[config.mk]
export PLATFORM = ihp-sg13g2
export DESIGN_NAME = serial_addsub_unit_flat
export DESIGN_NICKNAME = d
export VERILOG_FILES = /design/src/rtl/serial_addsub_unit_if.sv /design/src/rtl/serial_addsub_unit.sv /design/src/flat_wrapper.sv
export SDC_FILE = /design/constraint.sdc
export NUM_CORES = 1
export LEC_CHECK = 0
export BUFFER_PORTS_ARGS = -buffer_cell sg13g2_buf_2
export CORE_MARGIN = 22
export CORE_UTILIZATION = 50
export DETAILED_ROUTE_END_ITERATION = 8
export PLACE_DENSITY = 0.81
export SETUP_SLACK_MARGIN = 0.02
export SLEW_MARGIN = 15
export SYNTH_ARGS = -nofsm -noshare
export SYNTH_HDL_FRONTEND = slang
export SYNTH_SLANG_ARGS = --single-unit
[constraint.sdc]
create_clock -name clk -period 2.4 [get_ports clk]
set_input_delay 0.12 -clock clk [delete_from_list [all_inputs] [get_ports clk]]
set_output_delay 0.12 -clock clk [all_outputs]
set_load 0.05 [all_outputs]
[src/rtl/serial_addsub_unit_if.sv]
// Operand/result bundle for the bit-serial adder/subtractor.
// The master drives the start request and operands; the slave returns status and result.
interface serial_addsub_unit_if #(
    parameter int WIDTH = 8
);
    logic             st;
    logic             mode;
    logic             acc_en;
    logic [WIDTH-1:0] a;
    logic [WIDTH-1:0] b;
    logic             busy;
    logic             done;
    logic [WIDTH-1:0] result;
    logic             z;
    logic             n;
    logic             v;
    logic             c;

    modport master (
        output st, mode, acc_en, a, b,
        input  busy, done, result, z, n, v, c
    );

    modport slave (
        input  st, mode, acc_en, a, b,
        output busy, done, result, z, n, v, c
    );
endinterface

[src/rtl/serial_addsub_unit.sv]
// Bit-serial adder/subtractor: one result bit per clock, LSB first, with a
// start/busy/done handshake, accumulate mode and registered Z/N/V/C flags.
module serial_addsub_unit #(
    parameter int WIDTH = 8
) (
    input  logic                 clk,
    input  logic                 rst,
    serial_addsub_unit_if.slave  bus
);
    localparam int CW = $clog2(WIDTH);
    localparam logic [CW-1:0] LAST = CW'(WIDTH - 1);

    typedef enum logic [1:0] {
        IDLE,
        SHIFT,
        DONE
    } state_t;

    state_t           state;
    state_t           state_next;
    logic [WIDTH-1:0] acc_sr;
    logic [WIDTH-1:0] a_sr;
    logic [WIDTH-1:0] b_sr;
    logic [CW-1:0]    cnt;
    logic             cb;
    logic             mode_q;
    logic [WIDTH-1:0] result_q;
    logic             z_q;
    logic             n_q;
    logic             v_q;
    logic             c_q;

    logic             bit_a;
    logic             bit_b;
    logic             sum_bit;
    logic             cb_next;
    logic             last;
    logic [WIDTH-1:0] assembled;

    assign bit_a     = a_sr[0];
    assign bit_b     = b_sr[0];
    assign sum_bit   = bit_a ^ bit_b ^ cb;
    assign cb_next   = mode_q ? ((bit_a & bit_b) | (bit_a & cb) | (bit_b & cb))
                              : ((~bit_a & bit_b) | (~bit_a & cb) | (bit_b & cb));
    assign last      = (cnt == LAST);
    assign assembled = {sum_bit, acc_sr[WIDTH-1:1]};

    always_ff @(posedge clk or posedge rst) begin
        if (rst) begin
            state <= IDLE;
        end else begin
            state <= state_next;
        end
    end

    always_comb begin
        state_next = state;
        case (state)
            IDLE:    if (bus.st) state_next = SHIFT;
            SHIFT:   if (last) state_next = DONE;
            DONE:    state_next = IDLE;
            default: state_next = IDLE;
        endcase
    end

    always_comb begin
        bus.busy = 1'b0;
        bus.done = 1'b0;
        case (state)
            SHIFT:   bus.busy = 1'b1;
            DONE:    bus.done = 1'b1;
            default: ;
        endcase
    end

    // Accumulate mode feeds the last completed result back in as operand A.
    always_ff @(posedge clk or posedge rst) begin
        if (rst) begin
            acc_sr <= '0;
            a_sr   <= '0;
            b_sr   <= '0;
            cnt    <= '0;
            cb     <= 1'b0;
            mode_q <= 1'b0;
        end else begin
            case (state)
                IDLE: begin
                    if (bus.st) begin
                        a_sr   <= bus.acc_en ? result_q : bus.a;
                        b_sr   <= bus.b;
                        mode_q <= bus.mode;
                        cb     <= 1'b0;
                        cnt    <= '0;
                    end
                end
                SHIFT: begin
                    acc_sr <= assembled;
                    a_sr   <= {1'b0, a_sr[WIDTH-1:1]};
                    b_sr   <= {1'b0, b_sr[WIDTH-1:1]};
                    cb     <= cb_next;
                    cnt    <= cnt + 1'b1;
                end
                default: ;
            endcase
        end
    end

    // On the final shift the operand LSBs hold the original operand MSBs,
    // which is exactly what the overflow rule needs.
    always_ff @(posedge clk or posedge rst) begin
        if (rst) begin
            result_q <= '0;
            z_q      <= 1'b0;
            n_q      <= 1'b0;
            v_q      <= 1'b0;
            c_q      <= 1'b0;
        end else if (state == SHIFT && last) begin
            result_q <= assembled;
            z_q      <= (assembled == '0);
            n_q      <= sum_bit;
            c_q      <= cb_next;
            v_q      <= mode_q ? ((bit_a == bit_b) && (sum_bit != bit_a))
                               : ((bit_a != bit_b) && (sum_bit != bit_a));
        end
    end

    assign bus.result = result_q;
    assign bus.z      = z_q;
    assign bus.n      = n_q;
    assign bus.v      = v_q;
    assign bus.c      = c_q;
endmodule

[src/flat_wrapper.sv]
// flat-port wrapper written by rule: the top's interface ports become plain ports
module serial_addsub_unit_flat 
#(
    parameter int WIDTH = 8
)
  (clk, rst, bus_st, bus_mode, bus_acc_en, bus_a, bus_b, bus_busy, bus_done, bus_result, bus_z, bus_n, bus_v, bus_c);
  serial_addsub_unit_if #(.WIDTH(WIDTH)) bus_i ();
  input  logic clk;
  input  logic rst;
  input wire logic [$bits(bus_i.st)-1:0] bus_st;
  input wire logic [$bits(bus_i.mode)-1:0] bus_mode;
  input wire logic [$bits(bus_i.acc_en)-1:0] bus_acc_en;
  input wire logic [$bits(bus_i.a)-1:0] bus_a;
  input wire logic [$bits(bus_i.b)-1:0] bus_b;
  output wire logic [$bits(bus_i.busy)-1:0] bus_busy;
  output wire logic [$bits(bus_i.done)-1:0] bus_done;
  output wire logic [$bits(bus_i.result)-1:0] bus_result;
  output wire logic [$bits(bus_i.z)-1:0] bus_z;
  output wire logic [$bits(bus_i.n)-1:0] bus_n;
  output wire logic [$bits(bus_i.v)-1:0] bus_v;
  output wire logic [$bits(bus_i.c)-1:0] bus_c;
  assign bus_i.st = bus_st;
  assign bus_i.mode = bus_mode;
  assign bus_i.acc_en = bus_acc_en;
  assign bus_i.a = bus_a;
  assign bus_i.b = bus_b;
  assign bus_busy = bus_i.busy;
  assign bus_done = bus_i.done;
  assign bus_result = bus_i.result;
  assign bus_z = bus_i.z;
  assign bus_n = bus_i.n;
  assign bus_v = bus_i.v;
  assign bus_c = bus_i.c;
  serial_addsub_unit #(.WIDTH(WIDTH)) u_core (.clk(clk), .rst(rst), .bus(bus_i));
endmodule
======== Yosys cells after proc, flatten, opt, wreduce, memory -nomap -nowiden ========
Index checks and enable logic that the tools add are counted.
storage, ports and cells
  latch bits .............................. 0
  bits in writable memories ............... 0
  bits in read-only memories .............. 0
  output and inout port bits .............. 14
  memories ................................ 0
  word-level logic and storage cells ...... 58
  input bits .............................. 21
  bits in registers ....................... 43
cells by class
  equal/unequal tests ..................... 8
  add/subtract/negate cells ............... 1
  muxes and demuxes ....................... 16
  reductions and logical operators ........ 9
  shift operators ......................... 0
  bitwise gates (word level) .............. 12
  multiply operators ...................... 0
  divide/modulo/power cells ............... 0
  magnitude comparators ................... 0
operator list
  operator               number
  $pmux W8 S2            2
  $mux W8                3
  $logic_not A8 Y1       1
  $pmux W3 S2            1
  $reduce_and A2 Y1      3
  $and A1 B1 Y1          5
  $mux W1                5
  $mux W2                2
  $or A1 B1 Y1           4
  $pmux W2 S2            1
  $add A3 B1 Y3 const B  1
  $eq A3 B3 Y1 const B   1
  $logic_and A1 B1 Y1    3
  $mux W3                1
  $eq A2 B1 Y1 const B   1
  $eq A2 B2 Y1 const B   1
  $logic_not A2 Y1       1
  $ne A1 B1 Y1           2
  $ne A2 B1 Y1 const B   1
  $ne A2 B2 Y1 const B   1
  $pmux W1 S2            1
  $reduce_bool A2 Y1     1
  $xor A1 B1 Y1          2
  $eq A1 B1 Y1           1
  $not A1 Y1             1

======== Depth between registers and ports, before layout ========
Gate-level depths: netlist of the first run.
  depth in word-level cells ............... 6
  mapped depth ............................ 6
  depth with buffers taken out ............ 4

======== Worst setup path before layout of the first run ========
OpenSTA, ideal clock, no wires.
  path type ............................... reg2reg
  start point ............................. register u_core.state[0]
  end point ............................... register u_core.n_q, in the netlist u_core.bus.n
  clock period less this slack ............ 0.932 ns
  slack ................................... 1.468 ns
  setup time .............................. 0.124 ns
  buffers on the path ..................... 2
  required time ........................... 2.276 ns
  arrival time ............................ 0.809 ns
  cell stages (with the launch flop) ...... 6
  cell sequence ........................... dfrbpq_1 -> nor2b_2 -> and4_1 -> buf_2 -> buf_8 -> mux2_1
between the ends
  word-level cells in the longest chain between the ends .. 2
ends and longest elaborated chain
  what                    line                       text
  start, declared         serial_addsub_unit.sv:19   state_t state;
  start signal, assigned  serial_addsub_unit.sv:52   state <= state_next;
  $eq A2 B1 Y1            serial_addsub_unit.sv:117  end else if (state == SHIFT && last) begin
  $logic_and A1 B1 Y1     serial_addsub_unit.sv:117
  end signal, assigned    serial_addsub_unit.sv:120  n_q <= sum_bit;
  end, declared           serial_addsub_unit.sv:29   logic n_q;
Every way passes these cells.
A chain may end at the register's enable or synchronous reset.

======== Worst setup path in the final report of the first run ========
  start point ............................. register u_core.state[0]
  end point ............................... register u_core.result_q[5], in the netlist u_core.bus.result[5]
between the ends
  word-level cells in the longest chain between the ends .. 2
ends and longest elaborated chain
  what                  line                       text
  $eq A2 B1 Y1          serial_addsub_unit.sv:117
  $logic_and A1 B1 Y1   serial_addsub_unit.sv:117
  end signal, assigned  serial_addsub_unit.sv:118  result_q <= assembled;
  end, declared         serial_addsub_unit.sv:27   logic [WIDTH-1:0] result_q;
Every way passes these cells.

==> flow_summary.json, run 1 <==
{
  "r2r_end": "u_core.bus.result[5]",
  "seq_area_frac_synth_pct": 57.6,
  "setup_violations": 0,
  "grt_pass1_wl_um": 9710,
  "cts_made_buffers": 9,
  "drcViolationCount": 0,
  "swShare_pct": 29.0,
  "peakVddDrop_mv": 9.69,
  "final_cell_mix": "dfrbpq_1 (41), buf_2 (34), mux2_1 (28)",
  "worstPathArrival_ns": 1.29,
  "firstDrtPassIters": 4,
  "leakage_nw": 183,
  "worst_slew_pin_slew_ns": 0.243,
  "p_switching_mw": 0.729,
  "max-cap-violations": 0,
  "synth_compound_area_share_pct": 11.7,
  "min_from": "bus_mode",
  "synth-simple-area-share_pct": 10.6,
  "yosys_warnings": 1,
  "postPlaceCellArea_um2": 3810,
  "first_iter_violations": 52,
  "drv_fanout": 0,
  "syn_avg_cell_area_um2": 19.9,
  "die_h_um": 128,
  "post-route-util_pct": 60.4,
  "fin_worst_skew_ns": 0.00414,
  "r2r_cells": 4,
  "internal_power_mw": 1.79,
  "num_io_pins": 35,
  "fmax_mhz": 848,
  "htreeDepth": 3,
  "grt_antenna_before_repair": 0,
  "hp-class": "in -> reg",
  "layout.nets": 247,
  "cts.path.max_buffers": 2,
  "overflow": 0,
  "synthMuxAreaShare_pct": 14.6,
  "synth_cell_type_count": 22,
  "reg2reg_slack_ns": 1.22,
  "area_growth_pct": 14.2,
  "powerDensity_nw_per_um2": 632,
  "initial_utilization_pct": 52.9,
  "clock_power_share_pct": 12.2,
  "min_period_ns": 1.18,
  "clock_latency_ns": 0.23,
  "rsz0062_at_grt": "false",
  "grt_pass1_vias": 1523,
  "wl_per_cell_um": 26.7,
  "diodes": 0,
  "syn-cell-area_um2": 3490,
  "critical_path_class": "reg -> reg",
  "grt.total_usage_pct": 5.55,
  "combPwrFrac_pct": 30.1,
  "synth_xor_xnor_area_share_pct": 1.25,
  "critPathRequiredTime_ns": 2.51,
  "status": "complete, no violations",
  "die_w_um": 128,
  "setup_tns_ns": 0,
  "grt_max_degree": 9,
  "regArea_um2": 2010,
  "hold_violations": 0,
  "ant_nets": 0,
  "crit_fanout": 8,
  "hold_ws_ns": 0.0867,
  "place_hpwl_um": 4690,
  "cts_num_sinks": 41,
  "synth_comb_area_leader": "multiplexers",
  "final_common_cell": "dfrbpq_1",
  "whs_endpoint": "u_core.mode_q",
  "ys_ff_latch": 41,
  "ctsHoldBuffers": 0,
  "cts_root_buf": "buf_4",
  "multi_input_area_um2": 1330,
  "seqPwrFrac_pct": 57.7,
  "syn-num-nets": 196,
  "timing.rr.start": "u_core.state[0]",
  "num_rows": 21,
  "portBuffers": 34,
  "place.gp.congestion": 0.506,
  "fillerInstances": 348,
  "post_cts_resized": 0,
  "core-area_um2": 6590,
  "clk_pin_slew_worst_paths_ns": 0.05,
  "slew_violations": 0,
  "tritoncts": "done",
  "finalInstanceArea_um2": 3980,
  "drive_gt1_share_pct": 19.5,
  "whs_path_depth": 2,
  "fin_crit_sh_pct": 49.1,
  "die_area_um2": 16300,
  "synthCells": 175,
  "routed_wl_um": 6170,
  "taps": 0,
  "postCtsSetupRepairBufs": 0,
  "max_slew_margin_pct": 90.3,
  "endpoint_kind": "register",
  "via_per_inst": 6.29,
  "worst_setup_path_start_kind": "register",
  "via_count": 1454
}
-- synth_stat cells (all sizes together) --
cell,count,area share [%]
a21o,1,0.36
a21oi,2,0.52
a22oi,19,5.9
and4,1,0.42
buf,13,3.5
dfrbpq,41,58
inv,5,0.78
mux2,28,15
nand2,18,3.7
nand2b,1,0.26
nand3,2,0.52
nand4,1,0.31
nor2,8,1.8
nor2b,10,2.7
nor3,2,0.52
nor4,1,0.31
o21ai,19,4.9
xnor2,3,1.2
-- power by group through the flow --
stage / Clock (mW) / Sequential (mW) / Combinational (mW)
global placement: 0 / 1.46 / 0.746
global route: 0.342 / 1.47 / 0.825
finish: 0.307 / 1.45 / 0.758
floorplan: 0 / 1.55 / 0.466
detailed placement: 0 / 1.46 / 0.763
CTS: 0.312 / 1.45 / 0.766
-- registers in the layout (all words and copies together) (netlist names), 2 cells and up --
name / count
u_core.a_sr: 8
u_core.acc_sr: 7
u_core.b_sr: 8
u_core.bus.result: 7
u_core.cnt: 3
u_core.state: 2
-- final cells by class --
type	count	share of cell area, %
clock buffers	9	3.28
clock inverters	7	0.957
inverters	5	0.684
multi-input cells	116	33.4
flip-flops and latches	41	50.5
repair buffers	53	11.2
-- routing by layer --
layer / wire length (um) / vias up / track usage (%)
Metal4: 94 / 0 / 0.0588
Metal3: 2780 / 21 / 8.88
Metal2: 3290 / 672 / 13.9
Metal5: 0 / - / 0
Metal1: - / 761 / -
-- cells by family (layout without fill, tap and decap cells) --
logic type | after synthesis | count (layout)
compound gates | 41 | 41
simple gates | 44 | 44
xor+xnor | 3 | 3
mux | 28 | 28
buf+inv | 18 | 74
flops | 41 | 41
-- worst max path at each step --
| stage | startpoint | endpoint | depth (start not counted) |
|---|---|---|---|
| floorplan | rst | u_core.a_sr[0] | 1 |
| global placement | u_core.state[0] | u_core.bus.result[1] | 4 |
| detailed placement | u_core.state[0] | u_core.bus.result[5] | 4 |
| CTS | u_core.state[0] | u_core.bus.result[5] | 4 |
| global route | u_core.state[0] | u_core.bus.result[6] | 4 |
| finish | u_core.state[0] | u_core.bus.result[5] | 4 |
-- through the flow --
| step | std cells | setup WS [ns] | total power [mW] |
|---|---|---|---|
| 2_1_floorplan | 175 | 1.36 | 2.02 |
| 3_3_place_gp | 215 | 1.29 | 2.20 |
| 3_5_place_dp | 215 | 1.24 | 2.22 |
| 4_1_cts | 231 | 1.23 | 2.53 |
| 5_1_grt | 231 | 1.17 | 2.64 |
| 6_report | 231 | 1.22 | 2.52 |
-- critical path, stage by stage (launching register included) --
cell and delay [ns]:
dfrbpq_1 0.19, nor2b_2 0.13, and4_1 0.28, buf_1 0.25, mux2_1 0.21
(Power assumes the default switching activity.)
==> run 2: changes to the inputs <==
==> constraint.sdc (replaced) <==
create_clock -name clk -period 1.1 [get_ports clk]
set_input_delay 0.055 -clock clk [delete_from_list [all_inputs] [get_ports clk]]
set_output_delay 0.055 -clock clk [all_outputs]
set_load 0.05 [all_outputs]
==> run 2 against run 1 <==
Effect of this change:
- register-to-register slack got worse by 1.1 ns
- clock-buffer cell count did not move
- sequential share of layout area fell by 0.73 points
- die area did not move
- non-clock buffer count rose by 4
- highest routed layer unchanged
- total power rose by 120%
- clock skew rose by 0.0013 ns
- fmax rose by 18%
- critical path depth rose by 2
- final cell count rose by 1.7%
- critical path type unchanged
==> flow_summary.json, run 2 (synthesis gave the netlist of run 1 again) <==
{
  "initial_utilization_pct": 52.9,
  "num_io_pins": 35,
  "endpoint_kind": "register",
  "htreeDepth": 3,
  "worst_slew_pin_slew_ns": 0.223,
  "grt_pass1_wl_um": 9410,
  "hold_violations": 0,
  "slew_violations": 0,
  "layout.nets": 251,
  "fin_worst_skew_ns": 0.00540,
  "multi_input_area_um2": 1330,
  "core-area_um2": 6590,
  "wl_per_cell_um": 25.5,
  "clock_latency_ns": 0.22,
  "routed_wl_um": 5980,
  "crit_fanout": 7,
  "r2r_end": "u_core.a_sr[6]",
  "die_h_um": 128,
  "peakVddDrop_mv": 8.08,
  "critPathRequiredTime_ns": 1.19,
  "grt_pass1_vias": 1515,
  "via_per_inst": 6.04,
  "grt_max_degree": 9,
  "worst_setup_path_start_kind": "register",
  "fillerInstances": 330,
  "worstPathArrival_ns": 1.09,
  "reg2reg_slack_ns": 0.10,
  "fmax_mhz": 1000,
  "wl_metal3_um": 2670,
  "seqPwrFrac_pct": 57.7,
  "instances_no_fill": 235,
  "cts.path.max_buffers": 2,
  "place.gp.congestion": 0.508,
  "hp-class": "in -> reg",
  "die_area_um2": 16300,
  "place_hpwl_um": 4730,
  "cts_root_buf": "buf_4",
  "setup_violations": 0,
  "postCtsSetupRepairBufs": 0,
  "grt.total_usage_pct": 5.36,
  "timing.rr.start": "u_core.state[0]",
  "drcViolationCount": 0,
  "combPwrFrac_pct": 30.4,
  "portBuffers": 34,
  "clock_power_share_pct": 11.9,
  "cts_num_sinks": 41,
  "overflow": 0,
  "internal_power_mw": 3.92,
  "fin_crit_sh_pct": 90.9,
  "r2r_cells": 6,
  "drv_fanout": 0,
  "ctsHoldBuffers": 0,
  "max_slew_margin_pct": 91.1,
  "cts_made_buffers": 9,
  "regArea_um2": 2010,
  "area_growth_pct": 15.8,
  "place_inst": 219,
  "grt_antenna_before_repair": 0,
  "p_switching_mw": 1.57,
  "top_regs": "u_core.a_sr: 8 flops, u_core.b_sr: 8 flops",
  "setup_tns_ns": 0,
  "first_iter_violations": 74,
  "rsz0062_at_grt": "false",
  "route.metal4.wl_um": 70,
  "tritoncts": "done",
  "status": "complete, no violations",
  "firstDrtPassIters": 4,
  "wl_metal2_um": 3240,
  "drive_gt1_share_pct": 22.6,
  "clk_pin_slew_worst_paths_ns": 0.04,
  "min_period_ns": 1.00,
  "num_rows": 21,
  "startpoint": "u_core.state[0]",
  "diodes": 0,
  "critical_path_class": "reg -> reg",
  "swShare_pct": 28.6,
  "leakage_nw": 185,
  "crit_path_end": "u_core.a_sr[6]",
  "final_cell_mix": "buf_2 (41), dfrbpq_1 (41), mux2_1 (28), o21ai_1 (19), a22oi_1 (19)",
  "ant_nets": 0,
  "die_w_um": 128,
  "via_count": 1419,
  "max-cap-violations": 0,
  "taps": 0,
  "powerDensity_nw_per_um2": 1360
}
## run 2: stage by stage
stage | hold WS (ns) | util [%] | total power [mW] | worst slack, ns | area (um^2)
2_1_floorplan | 0.184 | - | 4.40 | 0.123 | 3490
3_3_place_gp | 0.245 | 58.7 | 4.82 | 0.106 | 3870
3_5_place_dp | 0.255 | 58.7 | 4.87 | 0.100 | 3870
4_1_cts | 0.0127 | 61.2 | 5.52 | 0.0428 | 4040
5_1_grt | 0.00155 | 61.3 | 5.75 | 0.0344 | 4040
6_report | 0.0232 | 61.3 | 5.50 | 0.100 | 4040
## run 2: layout make-up
type / instances / area share [%]
inverter: 5 / 0.674
multi-input combinational: 116 / 32.9
sequential: 41 / 49.7
clock buffer: 9 / 3.23
timing repair buffer: 57 / 12.5
clock inverter: 7 / 0.943
## run 2: per-layer routing
| metal | vias to the layer above | part of all wire [%] | global-route usage, % |
|---|---|---|---|
| Metal5 | - | 0 | 0 |
| Metal4 | 0 | 1.2 | 0 |
| Metal3 | 18 | 45 | 8.30 |
| Metal2 | 633 | 54 | 13.8 |
| Metal1 | 768 | - | - |
## run 2: worst max-delay path, stage by stage, from the launching register on
cell and delay [ns]:
dfrbpq_1 0.18, buf_1 0.12, o21ai_1 0.13, buf_2 0.15, buf_1 0.16, nand2_1 0.08, o21ai_1 0.05
## run 2: power by group through the flow
stage | Combinational [mW] | Clock [mW] | Sequential, mW
final | 1.67 | 0.653 | 3.17
after detailed placement | 1.68 | 0 | 3.20
after floorplan | 1.02 | 0 | 3.39
after CTS | 1.68 | 0.669 | 3.17
after global routing | 1.81 | 0.729 | 3.22
after global placement | 1.64 | 0 | 3.18
## run 2: worst min path at each step
stage	from	endpoint	slack [ns]	cells past startpoint
3_3_place_gp	bus_mode	u_core.mode_q	0.25	2
6_report	bus_mode	u_core.mode_q	0.02	2
3_5_place_dp	bus_mode	u_core.mode_q	0.26	2
2_1_floorplan	bus_mode	u_core.mode_q	0.18	1
5_1_grt	bus_mode	u_core.mode_q	0.002	2
4_1_cts	bus_mode	u_core.mode_q	0.01	2
## run 2: timing repair
item,4_1_cts,5_1_grt
hold endpoints to repair,0,0
endpoints found under the setup margin,0,6
resized for setup,0,2
==> run 3: changes to the inputs <==
--- a/config.mk
+++ b/config.mk
@@ -9,7 +9,7 @@
 export CORE_MARGIN = 22
 export CORE_UTILIZATION = 50
 export DETAILED_ROUTE_END_ITERATION = 8
-export PLACE_DENSITY = 0.81
+export PLACE_DENSITY = 0.8
 export SETUP_SLACK_MARGIN = 0.02
 export SLEW_MARGIN = 15
 export SYNTH_ARGS = -nofsm -noshare
==> run 3 against run 2 <==
Effect of this change:
- cell area increased by 0.22%
- sequential share of layout area down 0.11 points
- core utilization increased by 0.14 points
- sequential power about the same
- register-to-register slack gained 0.02 ns
- die area unchanged
- global-route usage grew 0.23 points
- clock power is essentially flat
- via count grew 2.0%
- final cell count fell by 0.85%
- sequential cell count is the same
- routed wire length rose by 2.1%
- critical endpoint is now bus_busy
- largest cell class unchanged
==> flow_summary.json, run 3 (synthesis gave the netlist of run 1 again) <==
{
  "status": "complete, no violations",
  "ctsHoldBuffers": 0,
  "cts.path.max_buffers": 2,
  "first_iter_violations": 70,
  "place.gp.congestion": 0.512,
  "fillerInstances": 339,
  "min_from": "bus_mode",
  "die_area_um2": 16300,
  "max-cap-violations": 0,
  "firstDrtPassIters": 4,
  "combPwrFrac_pct": 30.8,
  "p_switching_mw": 1.58,
  "cts_root_buf": "buf_4",
  "drive_gt1_share_pct": 22.3,
  "tritoncts": "done",
  "clock_power_share_pct": 11.8,
  "overflow": 0,
  "leakage_nw": 183,
  "internal_power_mw": 3.93,
  "final_common_cell": "dfrbpq_1",
  "r2r_end": "u_core.b_sr[2]",
  "peakVddDrop_mv": 15.8,
  "r2r_cells": 6,
  "grt_pass1_wl_um": 9880,
  "fin_crit_sh_pct": 93.5,
  "setup_tns_ns": 0,
  "core-area_um2": 6590,
  "clock_latency_ns": 0.23,
  "whs_path_depth": 2,
  "via_per_inst": 6.21,
  "htreeDepth": 3,
  "worstPathArrival_ns": 0.97,
  "use_metal3_pct": 8.66,
  "post-route-util_pct": 61.4,
  "initial_utilization_pct": 52.9,
  "setup_violations": 0,
  "fmax_mhz": 972,
  "powerDensity_nw_per_um2": 1360,
  "post_cts_resized": 1,
  "worst_setup_path_start_kind": "register",
  "cts_num_sinks": 41,
  "worst_slew_pin_slew_ns": 0.237,
  "seqPwrFrac_pct": 57.4,
  "regArea_um2": 2010,
  "num_rows": 21,
  "rsz0062_at_grt": "true",
  "wl_per_cell_um": 26.2,
  "taps": 0,
  "whs_endpoint": "u_core.mode_q",
  "finalPower_mw": 5.51,
  "grt_antenna_before_repair": 0,
  "layout.nets": 249,
  "postCtsSetupRepairBufs": 0,
  "metal4_usage_pct": 0,
  "die_h_um": 128,
  "grt.busiest_layer": "Metal2",
  "routed_wl_um": 6110,
  "critical_path_class": "reg -> out",
  "grt_use_metal2_pct": 14.4,
  "min_period_ns": 1.03,
  "endpoint_kind": "output port",
  "top_regs": "u_core.a_sr: 8 flops, u_core.b_sr: 8 flops",
  "crit_fanout": 8,
  "place_hpwl_um": 4680,
  "critPathRequiredTime_ns": 1.04,
  "ant_nets": 0,
  "multi_input_area_um2": 1330,
  "reg2reg_slack_ns": 0.12,
  "drcViolationCount": 0,
  "grt_max_degree": 9,
  "max_slew_margin_pct": 90.5,
  "hp-class": "in -> reg",
  "diodes": 0,
  "drv_fanout": 0,
  "hold_ws_ns": 0.0335,
  "via_count": 1448,
  "grt_pass1_vias": 1567,
  "grt.total_usage_pct": 5.58,
  "timing.rr.start": "u_core.state[1]",
  "portBuffers": 34,
  "die_w_um": 128,
  "slew_violations": 0,
  "hold_violations": 0,
  "area_growth_pct": 16.1,
  "swShare_pct": 28.7,
  "final_cell_mix": "dfrbpq_1 (41), buf_2 (37), mux2_1 (28), o21ai_1 (19), a22oi_1 (19)",
  "num_io_pins": 35,
  "fin_worst_skew_ns": 0.00362,
  "clk_pin_slew_worst_paths_ns": 0.04,
  "cts_made_buffers": 9
}
-- run 3: changes by cell type in the layout (fill, tap and decap cells not counted), sizes merged --
cell  previous run  this run
buf             66        64
-- run 3: final cells by class --
type	instances	share of cell area, %
clock buffers	9	3.23
flip-flops and latches	41	49.6
clock inverters	7	0.941
repair buffers	55	12.7
multi-input cells	116	32.9
inverters	5	0.672
-- run 3: per-stage QoR --
stage	setup slack [ns]	instance area, um^2	cells
2_1_floorplan	0.123	3490	175
3_3_place_gp	0.156	3870	217
3_5_place_dp	0.138	3870	217
4_1_cts	0.0458	4040	233
5_1_grt	0.000552	4050	233
6_report	0.0711	4050	233
-- run 3: worst max-delay path by stage --
stage	startpoint	to	slack, ns	cells after the start
after global placement	u_core.state[1]	u_core.b_sr[6]	0.16	6
after global routing	u_core.state[0]	bus_busy	0.0006	4
final	u_core.state[0]	bus_busy	0.07	4
after floorplan	rst	u_core.a_sr[0]	0.12	1
after detailed placement	u_core.state[1]	u_core.b_sr[2]	0.14	6
after CTS	u_core.state[0]	bus_busy	0.05	4
-- run 3: worst max-delay path, cell delays in order (launching register included) --
cell and delay, ns:
dfrbpq_1 0.21, nor2b_2 0.12, buf_1 0.11, buf_2 0.16, buf_4 0.16
-- run 3: metal layers --
metal | vias to the layer above | routed length, um
Metal1 | 764 | -
Metal2 | 660 | 3250
Metal3 | 24 | 2770
Metal4 | 0 | 95
Metal5 | - | 0
-- run 3: power by group through the flow --
stage	Clock, mW	Sequential, mW	Combinational, mW
after floorplan	0	3.39	1.02
after global placement	0	3.18	1.65
after detailed placement	0	3.19	1.68
after CTS	0.674	3.17	1.69
after global routing	0.742	3.22	1.83
final	0.653	3.16	1.70
